This design was run with a modified .lib file in place of the original IHP SG13G2 PDK's. Gate delays, capacitances and power were changed (see the excerpt below), so these are not the results of the original IHP SG13G2. The PDK's .lef, .gds and wire RC files are unchanged.

[config.mk]
export PLATFORM = ihp-sg13g2
export DESIGN_NAME = pipeline_stage_fetch
export DESIGN_NICKNAME = d
export VERILOG_FILES = /design/src/rtl/pipeline_stage_fetch.sv
export SDC_FILE = /design/constraint.sdc
export NUM_CORES = 1
export LEC_CHECK = 0
export ABC_AREA = 1
export BUFFER_PORTS_ARGS = -buffer_cell sg13g2_buf_2
export CORE_ASPECT_RATIO = 0.9
export CORE_MARGIN = 20
export CORE_UTILIZATION = 30
export CTS_CLUSTER_SIZE = 7
export DETAILED_ROUTE_END_ITERATION = 7
export LIB_FILES = /design/modified/sg13g2_stdcell_typ_1p20V_25C.lib
export PLACE_DENSITY = 0.44
export SLEW_MARGIN = 0
export SYNTH_ARGS = -nofsm -noshare
export SYNTH_HDL_FRONTEND = slang
export SYNTH_SLANG_ARGS = --single-unit
[constraint.sdc]
create_clock -name clock -period 4.75 [get_ports clock]
set_clock_uncertainty 0.1 [all_clocks]
set_input_delay 0.475 -clock clock [delete_from_list [all_inputs] [get_ports clock]]
set_output_delay 0.475 -clock clock [all_outputs]
set_load 0.03 [all_outputs]
[src/rtl/pipeline_stage_fetch.sv]
// MIPS fetch stage: owns the PC, issues in-order word fetches, and feeds decode through a
// registered output slot backed by a one-entry skid buffer. Honours decode stall and delayed jumps.
module pipeline_stage_fetch #(
    parameter logic [31:0] RESET_PC = 32'h0000_3000,
    parameter logic [31:0] NOP_WORD = 32'h0000_0000
) (
    input  logic        clock,
    input  logic        reset,
    input  logic        stallOnDecode,
    input  logic        jumpEnabled,
    input  logic [31:0] jumpValue,
    output logic        imemReqValid,
    output logic [31:0] imemReqAddr,
    input  logic        imemReqReady,
    input  logic        imemRespValid,
    input  logic [31:0] imemRespData,
    output logic [31:0] fetchProgramCounter,
    output logic [31:0] fetchInstruction,
    output logic        fetchValid
);

    logic [31:0] pc_next_q, pc_next_d;
    logic        outstanding_q, outstanding_d;
    logic [31:0] req_pc_q, req_pc_d;
    logic        buf_valid_q, buf_valid_d;
    logic [31:0] buf_pc_q, buf_pc_d;
    logic [31:0] buf_instr_q, buf_instr_d;
    logic        redirect_pending_q, redirect_pending_d;
    logic [31:0] redirect_target_q, redirect_target_d;
    logic        fetch_valid_q, fetch_valid_d;
    logic [31:0] fetch_pc_q, fetch_pc_d;
    logic [31:0] fetch_instr_q, fetch_instr_d;

    logic resp_ok;
    logic handshake;
    logic jump_fire;
    logic jump_early;
    logic jump_late;

    assign fetchValid          = fetch_valid_q;
    assign fetchProgramCounter = fetch_pc_q;
    assign fetchInstruction    = fetch_instr_q;

    always_comb begin
        pc_next_d          = pc_next_q;
        outstanding_d      = outstanding_q;
        req_pc_d           = req_pc_q;
        buf_valid_d        = buf_valid_q;
        buf_pc_d           = buf_pc_q;
        buf_instr_d        = buf_instr_q;
        redirect_pending_d = redirect_pending_q;
        redirect_target_d  = redirect_target_q;
        fetch_valid_d      = fetch_valid_q;
        fetch_pc_d         = fetch_pc_q;
        fetch_instr_d      = fetch_instr_q;

        resp_ok   = imemRespValid && outstanding_q;
        jump_fire = jumpEnabled && fetch_valid_q && !stallOnDecode;
        // early: delay slot not yet requested; late: delay slot already in flight or buffered
        jump_early = jump_fire && (pc_next_q == fetch_pc_q + 32'd4);
        jump_late  = jump_fire && (pc_next_q == fetch_pc_q + 32'd8);

        imemReqValid = !reset && !buf_valid_q &&
                       (!outstanding_q || (imemRespValid && !stallOnDecode));
        imemReqAddr  = jump_late ? jumpValue : pc_next_q;
        handshake    = imemReqValid && imemReqReady;

        if (resp_ok)
            outstanding_d = 1'b0;

        if (handshake) begin
            outstanding_d = 1'b1;
            req_pc_d      = imemReqAddr;
            if (redirect_pending_q) begin
                pc_next_d          = redirect_target_q;
                redirect_pending_d = 1'b0;
            end else if (jump_early) begin
                pc_next_d = jumpValue;
            end else begin
                pc_next_d = imemReqAddr + 32'd4;
            end
        end else if (jump_early) begin
            redirect_pending_d = 1'b1;
            redirect_target_d  = jumpValue;
        end else if (jump_late) begin
            // delay slot already fetched, so the target is simply the next address
            pc_next_d = jumpValue;
        end

        if (!stallOnDecode) begin
            if (buf_valid_q) begin
                fetch_valid_d = 1'b1;
                fetch_pc_d    = buf_pc_q;
                fetch_instr_d = buf_instr_q;
                buf_valid_d   = 1'b0;
            end else if (resp_ok) begin
                fetch_valid_d = 1'b1;
                fetch_pc_d    = req_pc_q;
                fetch_instr_d = imemRespData;
            end else begin
                fetch_valid_d = 1'b0;
                fetch_instr_d = NOP_WORD;
            end
        end else if (resp_ok) begin
            buf_valid_d = 1'b1;
            buf_pc_d    = req_pc_q;
            buf_instr_d = imemRespData;
        end
    end

    always_ff @(posedge clock) begin
        if (reset) begin
            pc_next_q          <= RESET_PC;
            outstanding_q      <= 1'b0;
            req_pc_q           <= 32'd0;
            buf_valid_q        <= 1'b0;
            buf_pc_q           <= 32'd0;
            buf_instr_q        <= NOP_WORD;
            redirect_pending_q <= 1'b0;
            redirect_target_q  <= 32'd0;
            fetch_valid_q      <= 1'b0;
            fetch_pc_q         <= 32'd0;
            fetch_instr_q      <= NOP_WORD;
        end else begin
            pc_next_q          <= pc_next_d;
            outstanding_q      <= outstanding_d;
            req_pc_q           <= req_pc_d;
            buf_valid_q        <= buf_valid_d;
            buf_pc_q           <= buf_pc_d;
            buf_instr_q        <= buf_instr_d;
            redirect_pending_q <= redirect_pending_d;
            redirect_target_q  <= redirect_target_d;
            fetch_valid_q      <= fetch_valid_d;
            fetch_pc_q         <= fetch_pc_d;
            fetch_instr_q      <= fetch_instr_d;
        end
    end

endmodule

[ihp-sg13g2_excerpts/config.mk]
# Some lines of ihp-sg13g2/config.mk
# The design's config.mk overrides what is set with ?=.
export DONT_USE_CELLS += \
sg13g2_lgcp_1 \
sg13g2_sighold \
sg13g2_slgcp_1 \
sg13g2_dfrbp_2
export MIN_ROUTING_LAYER    ?= Metal2
export MAX_ROUTING_LAYER    ?= Metal5
[ihp-sg13g2_excerpts/tech.lef]
# Some lines of ihp-sg13g2/lef/sg13g2_tech.lef
LAYER Metal2
  TYPE ROUTING ;
  DIRECTION VERTICAL ;
  PITCH 0.48 ;
  WIDTH 0.20 ;
END Metal2
LAYER Metal3
  TYPE ROUTING ;
  DIRECTION HORIZONTAL ;
  PITCH 0.42 ;
  WIDTH 0.20 ;
END Metal3
LAYER Metal4
  TYPE ROUTING ;
  DIRECTION VERTICAL ;
  PITCH 0.48 ;
  WIDTH 0.20 ;
END Metal4
LAYER Metal5
  TYPE ROUTING ;
  DIRECTION HORIZONTAL ;
  PITCH 0.42 ;
  WIDTH 0.20 ;
END Metal5
# Some lines of ihp-sg13g2/lef/sg13g2_stdcell.lef
SITE CoreSite
  CLASS CORE ;
  SIZE 0.48 BY 3.78 ;
END CoreSite
[ihp-sg13g2_excerpts/setRC.tcl]
# Some lines of ihp-sg13g2/setRC.tcl
# Resistance in kohm and capacitance in pF, per um of wire. Final timing uses extracted values instead.
set_layer_rc -layer Metal2 -resistance 2.53519E-03 -capacitance 1.69121E-04
set_layer_rc -layer Metal3 -resistance 1.54329E-03 -capacitance 1.82832E-04
set_layer_rc -layer Metal4 -resistance 6.31424E-04 -capacitance 1.66454E-04
set_layer_rc -layer Metal5 -resistance 6.84051E-04 -capacitance 8.57431E-05
set_wire_rc -signal -resistance 2.07259E-03 -capacitance 1.73072E-04
set_wire_rc -clock -resistance 2.48603E-03 -capacitance 1.44812E-04
[ihp-sg13g2_excerpts/modified/cells.lib]
/* modified .lib (not the original values) */
/* Excerpt of the modified library that the flow read. Cells: for some kinds of gate, the type with
   the most total area after synthesis (run 1). Some cells of the worst setup path after layout (run
   1) are included. Some of that path's arcs have their delay table, with only the index points near
   the path's slews and loads. The other tables are samples, cut to their first index points. Other
   cells, attributes and tables are omitted. */
/* /design/modified/sg13g2_stdcell_typ_1p20V_25C.lib (modified) */
library (sg13g2_stdcell_typ_1p20V_25C) {
  delay_model : table_lookup;
  capacitive_load_unit (1,pf);
  leakage_power_unit : "1pW";
  time_unit : "1ns";
  voltage_unit : "1V";
  nom_voltage : 1.2;
  power_lut_template (POWER_7x7ds1) {
    variable_1 : input_transition_time;
    variable_2 : total_output_net_capacitance;
  }
  lu_table_template (TIMING_DELAY_7x7ds1) {
    variable_1 : input_net_transition;
    variable_2 : total_output_net_capacitance;
  }
  power_lut_template (passive_POWER_7x1ds1) {
    variable_1 : input_transition_time;
  }
  cell (sg13g2_a21oi_1) {
    area : 9.072;
    cell_leakage_power : 179.729;
    pin (Y) {
      direction : "output";
      function : "!((A1*A2)+B1)";
      timing () {
        related_pin : "A1";
        timing_sense : negative_unate;
        timing_type : combinational;
        cell_rise (TIMING_DELAY_7x7ds1) {
          index_1 ("0.0186, 0.0966");
          index_2 ("0.001, 0.0234");
          values ( \
            "0.0290843, 0.110796", \
            "0.0450416, 0.13092" \
          );
        }
      }
      internal_power () {
        related_pin : "B1";
        rise_power (POWER_7x7ds1) {
          index_1 ("0.0186, 0.0966, 0.174");
          index_2 ("0.001, 0.0234");
          values ( \
            "0.00321898, 0.00386123", \
            "0.00313366, 0.00350401", \
            "0.0033547, 0.00339413" \
          );
        }
      }
    }
    pin (A1) {
      direction : "input";
      capacitance : 0.00301392;
      rise_capacitance : 0.00298592;
      fall_capacitance : 0.00304192;
    }
    pin (A2) {
      direction : "input";
      capacitance : 0.00304949;
      rise_capacitance : 0.00309582;
      fall_capacitance : 0.00300316;
    }
    pin (B1) {
      direction : "input";
      capacitance : 0.00287829;
      rise_capacitance : 0.0029488;
      fall_capacitance : 0.00280779;
    }
  }
  cell (sg13g2_and2_1) {
    area : 9.072;
    cell_leakage_power : 348.153;
    pin (X) {
      direction : "output";
      function : "(A*B)";
      timing () {
        related_pin : "A";
        timing_sense : positive_unate;
        timing_type : combinational;
        cell_rise (TIMING_DELAY_7x7ds1) {
          index_1 ("0.0186, 0.0966");
          index_2 ("0.001, 0.0234");
          values ( \
            "0.0411044, 0.0837508", \
            "0.0610621, 0.104312" \
          );
        }
      }
    }
    pin (A) {
      direction : "input";
      capacitance : 0.00272054;
      rise_capacitance : 0.00272248;
      fall_capacitance : 0.00271859;
    }
    pin (B) {
      direction : "input";
      capacitance : 0.00271365;
      rise_capacitance : 0.00277077;
      fall_capacitance : 0.00265653;
    }
  }
  cell (sg13g2_buf_1) {
    area : 7.2576;
    cell_leakage_power : 197.467;
    pin (X) {
      direction : "output";
      function : "A";
      timing () {
        related_pin : "A";
        timing_sense : positive_unate;
        timing_type : combinational;
        cell_fall (TIMING_DELAY_7x7ds1) {
          index_1 ("0.0186, 0.0966, 0.174");
          index_2 ("0.0234, 0.039");
          values ( \
            "0.0733659, 0.0970863", \
            "0.0966525, 0.120418", \
            "0.111156, 0.134995" \
          );
        }
      }
    }
    pin (A) {
      direction : "input";
      capacitance : 0.00192388;
      rise_capacitance : 0.00194882;
      fall_capacitance : 0.00189894;
    }
  }
  cell (sg13g2_dfrbpq_1) {
    area : 48.9888;
    cell_leakage_power : 1056.77;
    pin (Q) {
      direction : "output";
      function : "IQ";
      timing () {
        related_pin : "CLK";
        timing_sense : non_unate;
        timing_type : rising_edge;
        cell_rise (TIMING_DELAY_7x7ds1) {
          index_1 ("0.0186, 0.0966");
          index_2 ("0.0234, 0.039, 0.0648");
          values ( \
            "0.17946, 0.214546, 0.272761", \
            "0.210359, 0.245539, 0.303463" \
          );
        }
      }
    }
    pin (CLK) {
      direction : "input";
      capacitance : 0.00324053;
      rise_capacitance : 0.00347414;
      fall_capacitance : 0.00296797;
      internal_power () {
        rise_power (passive_POWER_7x1ds1) {
          index_1 ("0.0186, 0.0966");
          values ( \
            "0.0150236, 0.0144983" \
          );
        }
      }
    }
    pin (D) {
      direction : "input";
      capacitance : 0.00166096;
      rise_capacitance : 0.00164915;
      fall_capacitance : 0.00167277;
    }
    pin (RESET_B) {
      direction : "input";
      capacitance : 0.00595139;
      rise_capacitance : 0.00596301;
      fall_capacitance : 0.0059417;
    }
    ff (IQ,IQN) {
      clear : "RESET_B'";
      clocked_on : "CLK";
      next_state : "D";
    }
  }
  cell (sg13g2_inv_1) {
    area : 5.4432;
    cell_leakage_power : 132.937;
    pin (Y) {
      direction : "output";
      function : "!(A)";
    }
    pin (A) {
      direction : "input";
      capacitance : 0.0030395;
      rise_capacitance : 0.00309435;
      fall_capacitance : 0.00298465;
    }
  }
  cell (sg13g2_inv_2) {
    area : 7.2576;
    pin (Y) {
      direction : "output";
      function : "!(A)";
      timing () {
        related_pin : "A";
        timing_sense : negative_unate;
        timing_type : combinational;
        cell_rise (TIMING_DELAY_7x7ds1) {
          index_1 ("0.0186, 0.0966, 0.174");
          index_2 ("0.001, 0.0468");
          values ( \
            "0.0191335, 0.0902032", \
            "0.0360199, 0.135586", \
            "0.0442194, 0.171312" \
          );
        }
      }
    }
    pin (A) {
      direction : "input";
      capacitance : 0.00601537;
      rise_capacitance : 0.00612298;
      fall_capacitance : 0.00590775;
    }
  }
  cell (sg13g2_mux2_1) {
    area : 18.144;
    cell_leakage_power : 330.094;
    pin (X) {
      direction : "output";
      function : "(!S*A0)+(S*A1)";
      timing () {
        related_pin : "A0";
        timing_sense : positive_unate;
        timing_type : combinational;
        cell_rise (TIMING_DELAY_7x7ds1) {
          index_1 ("0.0186, 0.0966");
          index_2 ("0.001, 0.0234, 0.039");
          values ( \
            "0.0816506, 0.154637, 0.200513", \
            "0.118354, 0.191684, 0.23766" \
          );
        }
      }
    }
    pin (A0) {
      direction : "input";
      capacitance : 0.00261372;
      rise_capacitance : 0.00265363;
      fall_capacitance : 0.0025738;
    }
    pin (A1) {
      direction : "input";
      capacitance : 0.00271153;
      rise_capacitance : 0.00275129;
      fall_capacitance : 0.00267178;
    }
    pin (S) {
      direction : "input";
      capacitance : 0.00474729;
      rise_capacitance : 0.00479079;
      fall_capacitance : 0.00470379;
    }
  }
  cell (sg13g2_nand2_1) {
    area : 7.2576;
    cell_leakage_power : 215.301;
    pin (Y) {
      direction : "output";
      function : "!(A*B)";
    }
    pin (A) {
      direction : "input";
      capacitance : 0.00245304;
      rise_capacitance : 0.00248849;
      fall_capacitance : 0.00241759;
    }
    pin (B) {
      direction : "input";
      capacitance : 0.0025314;
      rise_capacitance : 0.00263163;
      fall_capacitance : 0.00243117;
    }
  }
  cell (sg13g2_nand3_1) {
    area : 9.072;
    pin (Y) {
      direction : "output";
      function : "!(A*B*C)";
      timing () {
        related_pin : "B";
        timing_sense : negative_unate;
        timing_type : combinational;
        cell_fall (TIMING_DELAY_7x7ds1) {
          index_1 ("0.0966, 0.174");
          index_2 ("0.001, 0.0234, 0.039, 0.0648");
          values ( \
            "0.0602687, 0.169529, 0.240567, 0.357566", \
            "0.073292, 0.193504, 0.265782, 0.383194" \
          );
        }
      }
    }
    pin (A) {
      direction : "input";
      capacitance : 0.0024478;
      rise_capacitance : 0.00247838;
      fall_capacitance : 0.00241723;
    }
    pin (B) {
      direction : "input";
      capacitance : 0.00255807;
      rise_capacitance : 0.00264767;
      fall_capacitance : 0.00246846;
    }
    pin (C) {
      direction : "input";
      capacitance : 0.00253229;
      rise_capacitance : 0.00263521;
      fall_capacitance : 0.00242938;
    }
  }
  cell (sg13g2_nor2_1) {
    area : 7.2576;
    cell_leakage_power : 189.066;
    pin (Y) {
      direction : "output";
      function : "!(A+B)";
    }
    pin (A) {
      direction : "input";
      capacitance : 0.00255417;
      rise_capacitance : 0.00253023;
      fall_capacitance : 0.00257811;
    }
    pin (B) {
      direction : "input";
      capacitance : 0.00245201;
      rise_capacitance : 0.00251393;
      fall_capacitance : 0.00239009;
    }
  }
  cell (sg13g2_nor2_2) {
    area : 10.8864;
    pin (Y) {
      direction : "output";
      function : "!(A+B)";
      timing () {
        related_pin : "A";
        timing_sense : negative_unate;
        timing_type : combinational;
        cell_rise (TIMING_DELAY_7x7ds1) {
          index_1 ("0.0186, 0.0966, 0.174, 0.3294");
          index_2 ("0.001, 0.0234, 0.039");
          values ( \
            "0.0468796, 0.126382, 0.180356", \
            "0.0746464, 0.162909, 0.217831", \
            "0.0887626, 0.191269, 0.249394", \
            "0.105483, 0.236195, 0.303049" \
          );
        }
      }
    }
    pin (A) {
      direction : "input";
      capacitance : 0.00487479;
      rise_capacitance : 0.00483638;
      fall_capacitance : 0.00491319;
    }
    pin (B) {
      direction : "input";
      capacitance : 0.00470763;
      rise_capacitance : 0.00483094;
      fall_capacitance : 0.00458431;
    }
  }
  cell (sg13g2_o21ai_1) {
    area : 9.072;
    cell_leakage_power : 197.558;
    pin (Y) {
      direction : "output";
      function : "!((A1+A2)*B1)";
      timing () {
        related_pin : "A1";
        timing_sense : negative_unate;
        timing_type : combinational;
        cell_rise (TIMING_DELAY_7x7ds1) {
          index_1 ("0.0186, 0.0966, 0.174");
          index_2 ("0.001, 0.0234, 0.039");
          values ( \
            "0.0648363, 0.216918, 0.321054", \
            "0.0924879, 0.248351, 0.352762", \
            "0.110467, 0.275252, 0.380045" \
          );
        }
      }
      internal_power () {
        related_pin : "B1";
        rise_power (POWER_7x7ds1) {
          index_1 ("0.0186, 0.0966");
          index_2 ("0.001, 0.0234");
          values ( \
            "0.00236481, 0.00308194", \
            "0.00215065, 0.00275236" \
          );
        }
      }
    }
    pin (A1) {
      direction : "input";
      capacitance : 0.0028321;
      rise_capacitance : 0.00290991;
      fall_capacitance : 0.00275429;
    }
    pin (A2) {
      direction : "input";
      capacitance : 0.0028061;
      rise_capacitance : 0.00296313;
      fall_capacitance : 0.00264907;
    }
    pin (B1) {
      direction : "input";
      capacitance : 0.00269609;
      rise_capacitance : 0.00277168;
      fall_capacitance : 0.0026205;
    }
  }
  cell (sg13g2_tiehi) {
    area : 7.2576;
    cell_leakage_power : 114.971;
    pin (L_HI) {
      direction : "output";
      function : "1";
    }
  }
  cell (sg13g2_xnor2_1) {
    area : 14.5152;
    cell_leakage_power : 455.755;
    pin (Y) {
      direction : "output";
      function : "!(A^B)";
      timing () {
        related_pin : "B";
        timing_sense : non_unate;
        timing_type : combinational;
        cell_rise (TIMING_DELAY_7x7ds1) {
          index_1 ("0.0966, 0.174, 0.3294");
          index_2 ("0.001, 0.0234");
          values ( \
            "0.0497898, 0.142707", \
            "0.0615035, 0.165328", \
            "0.0773573, 0.204929" \
          );
        }
      }
    }
    pin (A) {
      direction : "input";
      capacitance : 0.00539692;
      rise_capacitance : 0.00542878;
      fall_capacitance : 0.00536506;
    }
    pin (B) {
      direction : "input";
      capacitance : 0.00488478;
      rise_capacitance : 0.00490523;
      fall_capacitance : 0.00486433;
    }
  }
}
The following results are with the modified .lib, not the original.
Cells and area after synthesis (run 1), for the excerpt's cell types.
Cells by type: dfrbpq_1 (number 228, total area 11169.4 um^2); a21oi_1 (number 285, total area 2585.5 um^2); o21ai_1 (number 263, total area 2385.9 um^2); nand2_1 (number 196, total area 1422.5 um^2); inv_1 (number 213, total area 1159.4 um^2); xnor2_1 (number 57, total area 827.4 um^2); buf_1 (number 113, total area 820.1 um^2); nand3_1 (number 76, total area 689.5 um^2); nor2_1 (number 77, total area 558.8 um^2); and2_1 (number 31, total area 281.2 um^2); nor2_2 (number 12, total area 130.6 um^2); mux2_1 (number 2, total area 36.3 um^2); inv_2 (number 2, total area 14.5 um^2); tiehi (number 1, total area 7.3 um^2); other types (22) (number 180, total area 2205.9 um^2); total (number 1736, total area 24294.4 um^2).

Cell delays on the worst setup path of the routed design (run 1). Extracted parasitics: loads include the wires, and delays are computed at the effective capacitance, not at the whole load.

Kind: register to register. Clock arrival at the launching flip-flop: 0.1678 ns.

Arc by arc: dfrbpq_1 (timing arc CLK->Q, edges rise->rise, wire delay to the input 0.0000 ns, input slew 0.0165 ns, load capacitance 0.0315 pF, arc delay 0.1965 ns, output arrival 0.3643 ns); nand3_1 (timing arc B->Y, edges rise->fall, wire delay to the input 0.0003 ns, input slew 0.1078 ns, load capacitance 0.0296 pF, arc delay 0.2011 ns, output arrival 0.5657 ns); nor2_2 (timing arc A->Y, edges fall->rise, wire delay to the input 0.0005 ns, input slew 0.1976 ns, load capacitance 0.0223 pF, arc delay 0.1926 ns, output arrival 0.7588 ns); nand4_1 (timing arc A->Y, edges rise->fall, wire delay to the input 0.0006 ns, input slew 0.1504 ns, load capacitance 0.0130 pF, arc delay 0.1527 ns, output arrival 0.9120 ns); xnor2_1 (timing arc B->Y, edges fall->rise, wire delay to the input 0.0001 ns, input slew 0.1395 ns, load capacitance 0.0075 pF, arc delay 0.0850 ns, output arrival 0.9971 ns); nand2_1 (timing arc A->Y, edges rise->fall, wire delay to the input 0.0000 ns, input slew 0.0693 ns, load capacitance 0.0050 pF, arc delay 0.0487 ns, output arrival 1.0459 ns); a21oi_1 (timing arc A2->Y, edges fall->rise, wire delay to the input 0.0001 ns, input slew 0.0365 ns, load capacitance 0.0117 pF, arc delay 0.0773 ns, output arrival 1.1233 ns); nand2_1 (timing arc B->Y, edges rise->fall, wire delay to the input 0.0002 ns, input slew 0.0752 ns, load capacitance 0.0059 pF, arc delay 0.0571 ns, output arrival 1.1806 ns); nor2_2 (timing arc A->Y, edges fall->rise, wire delay to the input 0.0000 ns, input slew 0.0374 ns, load capacitance 0.0339 pF, arc delay 0.1710 ns, output arrival 1.3516 ns); nand2_2 (timing arc A->Y, edges rise->fall, wire delay to the input 0.0014 ns, input slew 0.1848 ns, load capacitance 0.0190 pF, arc delay 0.0909 ns, output arrival 1.4439 ns); buf_1 (timing arc A->X, edges fall->fall, wire delay to the input 0.0002 ns, input slew 0.0702 ns, load capacitance 0.0324 pF, arc delay 0.1023 ns, output arrival 1.5464 ns); inv_2 (timing arc A->Y, edges fall->rise, wire delay to the input 0.0003 ns, input slew 0.0722 ns, load capacitance 0.0178 pF, arc delay 0.0638 ns, output arrival 1.6105 ns); (+6 left out); nand4_1 (timing arc A->Y, edges rise->fall, wire delay to the input 0.0001 ns, input slew 0.0650 ns, load capacitance 0.0124 pF, arc delay 0.1261 ns, output arrival 2.3991 ns); a21oi_2 (timing arc B1->Y, edges fall->rise, wire delay to the input 0.0001 ns, input slew 0.1307 ns, load capacitance 0.0159 pF, arc delay 0.0762 ns, output arrival 2.4755 ns); nand4_1 (timing arc A->Y, edges rise->fall, wire delay to the input 0.0002 ns, input slew 0.0635 ns, load capacitance 0.0106 pF, arc delay 0.1142 ns, output arrival 2.5899 ns); a21oi_2 (timing arc B1->Y, edges fall->rise, wire delay to the input 0.0000 ns, input slew 0.1159 ns, load capacitance 0.0260 pF, arc delay 0.0942 ns, output arrival 2.6841 ns); nand4_1 (timing arc A->Y, edges rise->fall, wire delay to the input 0.0006 ns, input slew 0.0860 ns, load capacitance 0.0166 pF, arc delay 0.1586 ns, output arrival 2.8434 ns); a21oi_2 (timing arc B1->Y, edges fall->rise, wire delay to the input 0.0003 ns, input slew 0.1727 ns, load capacitance 0.0235 pF, arc delay 0.1003 ns, output arrival 2.9439 ns); nand4_1 (timing arc A->Y, edges rise->fall, wire delay to the input 0.0002 ns, input slew 0.0852 ns, load capacitance 0.0183 pF, arc delay 0.1690 ns, output arrival 3.1132 ns); nand2b_1 (timing arc A_N->Y, edges fall->fall, wire delay to the input 0.0005 ns, input slew 0.2036 ns, load capacitance 0.0048 pF, arc delay 0.1039 ns, output arrival 3.2176 ns); nand2_1 (timing arc B->Y, edges fall->rise, wire delay to the input 0.0000 ns, input slew 0.0355 ns, load capacitance 0.0067 pF, arc delay 0.0373 ns, output arrival 3.2549 ns); nand2_2 (timing arc A->Y, edges rise->fall, wire delay to the input 0.0001 ns, input slew 0.0318 ns, load capacitance 0.0036 pF, arc delay 0.0282 ns, output arrival 3.2832 ns); a21oi_1 (timing arc A1->Y, edges fall->rise, wire delay to the input 0.0000 ns, input slew 0.0214 ns, load capacitance 0.0036 pF, arc delay 0.0390 ns, output arrival 3.3222 ns); and2_1 (timing arc A->X, edges rise->rise, wire delay to the input 0.0000 ns, input slew 0.0406 ns, load capacitance 0.0018 pF, arc delay 0.0483 ns, output arrival 3.3706 ns).

Arrival time: 3.3706 ns. Required time: 4.7308 ns. Slack: 1.3602 ns.

The following results are with the modified .lib, not the original.
==> results.cfg, run 1 <==
[synth]
yosysWarnings = 1
postSynthCellCount = 1736
synth.avg_cell_area_sq_um = 14.0
yosysUniqueCellTypes = 36
synth_area_sq_mm = 0.0243
ys_seq_area_frac = 0.460
ys_ff_latch = 228

[hold_path]
hp-class = reg2reg
min-delay-start = buf_instr_q[5]
whs_endpoint = buf_instr_q[5]
holdPathStages = 2

[setup_path]
r2r_cells = 29
path_class = reg2reg
start_kind = flip-flop
crit_path_end_kind = flip-flop
crit_required_ps = 4730
r2r_slack_ps = 1360
rr_endpoint = pc_next_q[31]
max_stage_delay_ps = 200
arrival_ps = 3370
cp_max_fo = 7
cp_common_cell = nand4_1
slowest_stage = dfrbpq_1
reg2reg_from = fetchProgramCounter[4]

[placement]
io_buffers = 167
gp_congestion = 0.524
dp_hpwl_um = 54000

[die]
core_sq_mm = 0.0793
ioPinCount = 168
rows = 70
tap_cells = 0
die_area_sq_mm = 0.105
initial_utilization = 0.307
die_w_um = 340
die_y_um = 310

[sta]
hold_ws_ps = 125
rsz0062_at_grt = false
setup_violations = 0
period_share = 0.714
finalSetupTns_ps = 0
fmax_mhz = 295
maxSlewHeadroom = 0.822
drv_fanout = 0
worst_pin_slew_ps = 448
slew_viol_final = 0
hold_viol = 0
period_needed_ps = 3390

[global_route]
metal4_usage = 0.000835
antenna_found_initial = 0
grt_max_degree = 9
grt_util_metal3 = 0.138
busiest_layer = Metal2
grt_usage = 0.0799
grt_pass1_wl_um = 96400
grt_use_metal2 = 0.185
grt_pass1_vias = 13200
overflow = 0

[final_layout]
syn_to_final_growth_pct = 22.5
layout.nets = 2268
diodes = 0
drive_gt1_frac = 0.115
fillers = 5213

[routing]
wire_per_inst_um = 29.6
drtIter0Drc = 571
viasPerCell = 5.67
dr.pass1.iters = 5
drcViolationCount = 0
via_count = 12500
antenna_left = 0
wirelength_um = 65300

[cts]
clockBufferDepth = 3
clk_pin_slew_ps = 20
clock-sinks = 228
ctsRootBufferMaster = buf_16
cts_buffers = 42
insertion_delay_ps = 180
hold_buffers = 0
cts_tree = built
cts_setup_buffers = 0
cts-resized-gates = 0
h-tree-depth = 3

[power]
seqPwrFrac = 0.594
p_per_area_mw_per_mm2 = 210
power.switching_mw = 0.996
peakVddDrop_uv = 4150
switching_share = 0.159
pwr-share-comb = 0.067
p_int_mw = 5.24
clkPwrFrac = 0.340
leakage_nw = 6340

[job]
maxCapViolCount = 0

[status]
status = finished, final reports clean
synthesized netlist by cell type:
master    count  share of area
a21oi_1     285           0.11
o21ai_1     263          0.098
dfrbpq_1    228           0.46
inv_1       213          0.048
nand2_1     196          0.059
buf_1       113          0.034
nor2_1       77          0.023
nand3_1      76          0.028
xnor2_1      57          0.034
and2_1       31          0.012
nand2b_1     26         0.0097
a221oi_1     23          0.014
xor2_1       20          0.012
nand4_1      17         0.0076
nor2_2       12         0.0054
and3_1       11         0.0058
a22oi_1      10         0.0045
buf_2        10         0.0037
nor3_1       10         0.0037
a21o_1        9         0.0047
nand2_2       7         0.0031
a21oi_2       6         0.0036
buf_8         5         0.0049
nor4_1        5         0.0022
and4_1        4         0.0024
buf_4         4         0.0024
nand2b_2      3         0.0018
and3_2        2         0.0010
inv_2         2        0.00060
mux2_1        2         0.0015
nand3b_1      2         0.0010
nor2b_1       2        0.00075
nor2b_2       2         0.0010
inv_4         1        0.00045
nor3_2        1        0.00067
tiehi         1        0.00030
layout by cell type (no fill, tap or decap), types with 3 or more instances in the layout:
| cell | netlist | layout |
|---|---|---|
| a21oi_2 | 6 | 6 |
| nand2b_2 | 3 | 3 |
| nand3_1 | 76 | 76 |
| nor3_1 | 10 | 10 |
| nor4_1 | 5 | 5 |
| a221oi_1 | 23 | 23 |
| a22oi_1 | 10 | 10 |
| nand4_1 | 17 | 17 |
| nand2b_1 | 26 | 26 |
| buf_1 | 113 | 156 |
| nor2_2 | 12 | 12 |
| a21o_1 | 9 | 9 |
| xnor2_1 | 57 | 57 |
| dfrbpq_1 | 228 | 228 |
| and2_1 | 31 | 31 |
| o21ai_1 | 263 | 263 |
| nand2_2 | 7 | 7 |
| nor2_1 | 77 | 77 |
| buf_16 | 0 | 49 |
| tiehi | 1 | 228 |
| a21oi_1 | 285 | 285 |
| buf_2 | 10 | 167 |
| and4_1 | 4 | 4 |
| xor2_1 | 20 | 20 |
| and3_1 | 11 | 11 |
| inv_1 | 213 | 213 |
| nand2_1 | 196 | 196 |
critical path, delay by kind of cell (launching register included):
family          cells  cell delay, ps
compound gates      8             640
xor+xnor            1              80
buf+inv             3             250
flops               1             200
simple gates       17            2010
state kept, by name, summed over array words and instances (netlist names):
name                 cells
outstanding_q            1
req_pc_q                32
fetchInstruction        32
redirect_pending_q       1
buf_instr_q             32
buf_pc_q                32
fetchValid               1
fetchProgramCounter     32
redirect_target_q       32
buf_valid_q              1
pc_next_q               32
metrics by stage:
stage	cells	area [sq um]	utilization	worst slack (ps)	power, mW
after global placement	2154	27500	0.347	1460	4.15
after floorplan	1963	25900	-	1970	3.98
after detailed placement	2154	27500	0.347	1310	4.14
after global routing	2205	29800	0.376	1040	6.41
final	2205	29800	0.376	1360	6.25
after CTS	2205	29800	0.376	1370	6.28
layer usage:
metal / share of wire / wire [um]
Metal5: 0.00021 / 14
Metal4: 0.016 / 1060
Metal3: 0.47 / 30700
Metal2: 0.51 / 33600
cell families after synthesis:
kind of cell | Yosys count | share of synthesized area
AOI/OAI and AO/OA | 596 | 0.231
and+or+nand+nor | 484 | 0.168
DFF | 228 | 0.460
xor gates and xnor gates | 77 | 0.0460
buffers and inverters | 348 | 0.0935
other | 1 | 0.000299
muxes | 2 | 0.00149
layout make-up:
type / instances / area (sq um) / area share
Sequential cell: 228 / 11200 / 0.375
Multi-Input combinational cell: 1159 / 10800 / 0.364
Timing Repair Buffer: 323 / 2650 / 0.0889
Clock buffer: 51 / 2260 / 0.0760
Tie cell: 228 / 1650 / 0.0556
Inverter: 216 / 1180 / 0.0398
power groups by stage:
| stage | registers (mW) | logic, mW | clock network [mW] |
|---|---|---|---|
| 6_report | 3.71 | 0.417 | 2.12 |
| 4_1_cts | 3.71 | 0.419 | 2.15 |
| 2_1_floorplan | 3.73 | 0.248 | 0 |
| 3_3_place_gp | 3.73 | 0.419 | 0 |
| 5_1_grt | 3.71 | 0.467 | 2.23 |
| 3_5_place_dp | 3.73 | 0.417 | 0 |
worst max path at each step:
stage	cells past startpoint	startpoint	slack [ps]	to
after floorplan	28	stallOnDecode	1970	pc_next_q[31]
after global routing	29	fetchProgramCounter[4]	1040	pc_next_q[31]
after global placement	30	stallOnDecode	1460	pc_next_q[31]
final	29	fetchProgramCounter[4]	1360	pc_next_q[31]
after detailed placement	30	stallOnDecode	1310	pc_next_q[31]
after CTS	29	fetchProgramCounter[4]	1370	pc_next_q[31]
No activity file was read; power rests on OpenSTA's default activity.
==> run 2: changes to the inputs <==
- ABC_AREA: 1 -> 0
- PLACE_DENSITY: 0.44 -> 0.45
- clock period: 4.75 -> 2.95 ns (I/O delays scaled with it)
The following results are with the modified .lib, not the original.
==> results.cfg, run 2 <==
[synth]
ys_ff_latch = 228
postSynthCellCount = 1715
ys_seq_area_frac = 0.444
yosysWarnings = 1
synth.avg_cell_area_sq_um = 14.7
synth.largest_area_cell = dfrbpq_1
synth_flop_cell = dfrbpq_1
synth.area.top_cells = dfrbpq_1, nand2_1, a21oi_1, mux2_1, o21ai_1
yosysUniqueCellTypes = 36
synth_area_sq_mm = 0.0252
yosysTopAreaCellShare = 0.444
yosys-top-cells-count = nand2_1, dfrbpq_1, a21oi_1, o21ai_1, buf_1
synth.most_common_cell = nand2_1

[routing]
wirelength_um = 66800
viasPerCell = 5.90
antenna_left = 0
drtIter0Drc = 570
route.metal3.wl_um = 34800
dr.pass1.iters = 5
wl_metal4_um = 1250
via_count = 12800
drcViolationCount = 0
wire_per_inst_um = 30.8
wirelength_metal2_um = 30700

[die]
initial_utilization = 0.307
rows = 71
die_w_um = 345
tap_cells = 0
die_y_um = 315
die_area_sq_mm = 0.109
ioPinCount = 168
core_sq_mm = 0.0818

[job]
maxCapViolCount = 0

[cts]
clockBufferDepth = 3
cts_tree = built
insertion_delay_ps = 170
ctsRootBufferMaster = buf_16
h-tree-depth = 3
clk_pin_slew_ps = 20
hold_buffers = 0
cts_buffers = 42
clock-sinks = 228

[setup_path]
start_kind = flip-flop
path_cells = nand4_1 > nor3_2 > buf_1 > a21o_1 > nand4_1 > nor4_2 > nand4_1 > buf_1 > buf_1 > buf_1 > o21ai_1 > buf_2
crit_path_end_kind = output pin
cp_max_fo = 8
arrival_ps = 2300
path_class = reg2out
slowest_stage = nand4_1
cp_common_cell = buf_1
max_stage_delay_ps = 310
crit_required_ps = 2560

[sta]
rsz0062_at_grt = false
period_needed_ps = 2700
finalSetupTns_ps = 0
fmax_mhz = 371
worst_pin_slew_ps = 414
maxSlewHeadroom = 0.835
hold_viol = 0
setup_violations = 0
drv_fanout = 0
slew_viol_final = 0
period_share = 0.914
hold_ws_ps = 116

[final_layout]
diodes = 0
syn_to_final_growth_pct = 21.0
final_cell_area_sq_mm = 0.0304
layout.nets = 2233
mostFrequentLayoutCells = nand2_1, dfrbpq_1, tiehi, a21oi_1, buf_1
final_common_cell = nand2_1
finalNonFillerCells = 2169
drive_gt1_frac = 0.109

[hold_path]
hp-class = reg2reg

[status]
status = finished, final reports clean

[global_route]
overflow = 0
grt_max_degree = 9
grt_pass1_vias = 13500
grt_usage = 0.0794
grt_pass1_wl_um = 98900
antenna_found_initial = 0

[power]
leakage_nw = 6560
peakVddDrop_uv = 5760
p_per_area_mw_per_mm2 = 322
p_int_mw = 8.29
clkPwrFrac = 0.347
power.switching_mw = 1.50
seqPwrFrac = 0.599
switching_share = 0.153
pwr-share-comb = 0.054
p_total_mw = 9.79

[placement]
gp_congestion = 0.498
io_buffers = 167
place_area_sq_mm = 0.0282
placedCellCount = 2115
dp_hpwl_um = 53800
[run 2: changes by cell type in the layout (fill, tap and decap cells not counted), moves of 20 or more]
| cell | delta |
|---|---|
| nor2_1 | +49 |
| o21ai_1 | -120 |
| nor2b_1 | +36 |
| a21oi_1 | -106 |
| buf_1 | +20 |
| inv_1 | -176 |
| xnor2_1 | -30 |
| nand2_1 | +141 |
| nand4_1 | +24 |
| a22oi_1 | +42 |
| mux2_1 | +71 |
[run 2: area by class of cell]
cell class	instances	area, sq um
repair buffers	348	2840
clock inverters	1	10.9
tie cells	228	1650
fillers	5373	51400
clock buffers	49	2220
multi-input cells	1277	12300
flip-flops and latches	228	11200
inverters	38	209
[run 2: path summary, 6_finish.rpt]
path	start	endpoint	slack (ps)	depth (start not counted)
max	fetchProgramCounter[9]	imemReqAddr[8]	250	12
min	redirect_target_q[7]	redirect_target_q[7]	120	2
max reg2reg	fetchProgramCounter[9]	pc_next_q[3]	460	14
min reg2reg	redirect_target_q[7]	redirect_target_q[7]	120	2
[run 2: critical path, delay by kind of cell (launching register included)]
kind / cells / cell delay (ps)
AND/OR/NAND/NOR: 5 / 990
buffers and inverters: 5 / 580
AO/OA/AOI/OAI: 2 / 320
flip-flops: 1 / 220
[run 2: kinds of logic (layout without fill, tap and decap cells)]
group / count (synthesis) / in the layout / synth area share
compound gates: 404 / 404 / 0.155
buf+inv: 209 / 436 / 0.0656
mux: 74 / 74 / 0.0535
xor+xnor: 54 / 54 / 0.0312
simple gates: 745 / 745 / 0.251
flops: 228 / 228 / 0.444
other cells: 1 / 228 / 0.000289
[run 2: power by group through the flow]
stage | Clock (mW) | Combinational [mW] | Sequential (mW)
4_1_cts | 3.44 | 0.535 | 5.87
5_1_grt | 3.56 | 0.595 | 5.87
6_report | 3.39 | 0.533 | 5.86
3_3_place_gp | 0 | 0.540 | 5.90
2_1_floorplan | 0 | 0.334 | 5.89
3_5_place_dp | 0 | 0.534 | 5.90
[run 2: per-stage QoR]
stage | util | worst slack, ps
final | 0.372 | 253
after floorplan | - | 792
after global routing | 0.372 | 1.73
after CTS | 0.372 | 163
after detailed placement | 0.344 | 377
after global placement | 0.344 | 353
[run 2: timing repair]
item | in CTS | in global routing
resized for setup | 0 | 2
endpoints found under the setup margin | 0 | 21
setup buffers | 0 | 4
[run 2: per-layer routing]
layer / share of wire / track usage
Metal4: 0.019 / 0
Metal5: 0.000030 / 0
Metal2: 0.46 / 0.165
Metal3: 0.52 / 0.153
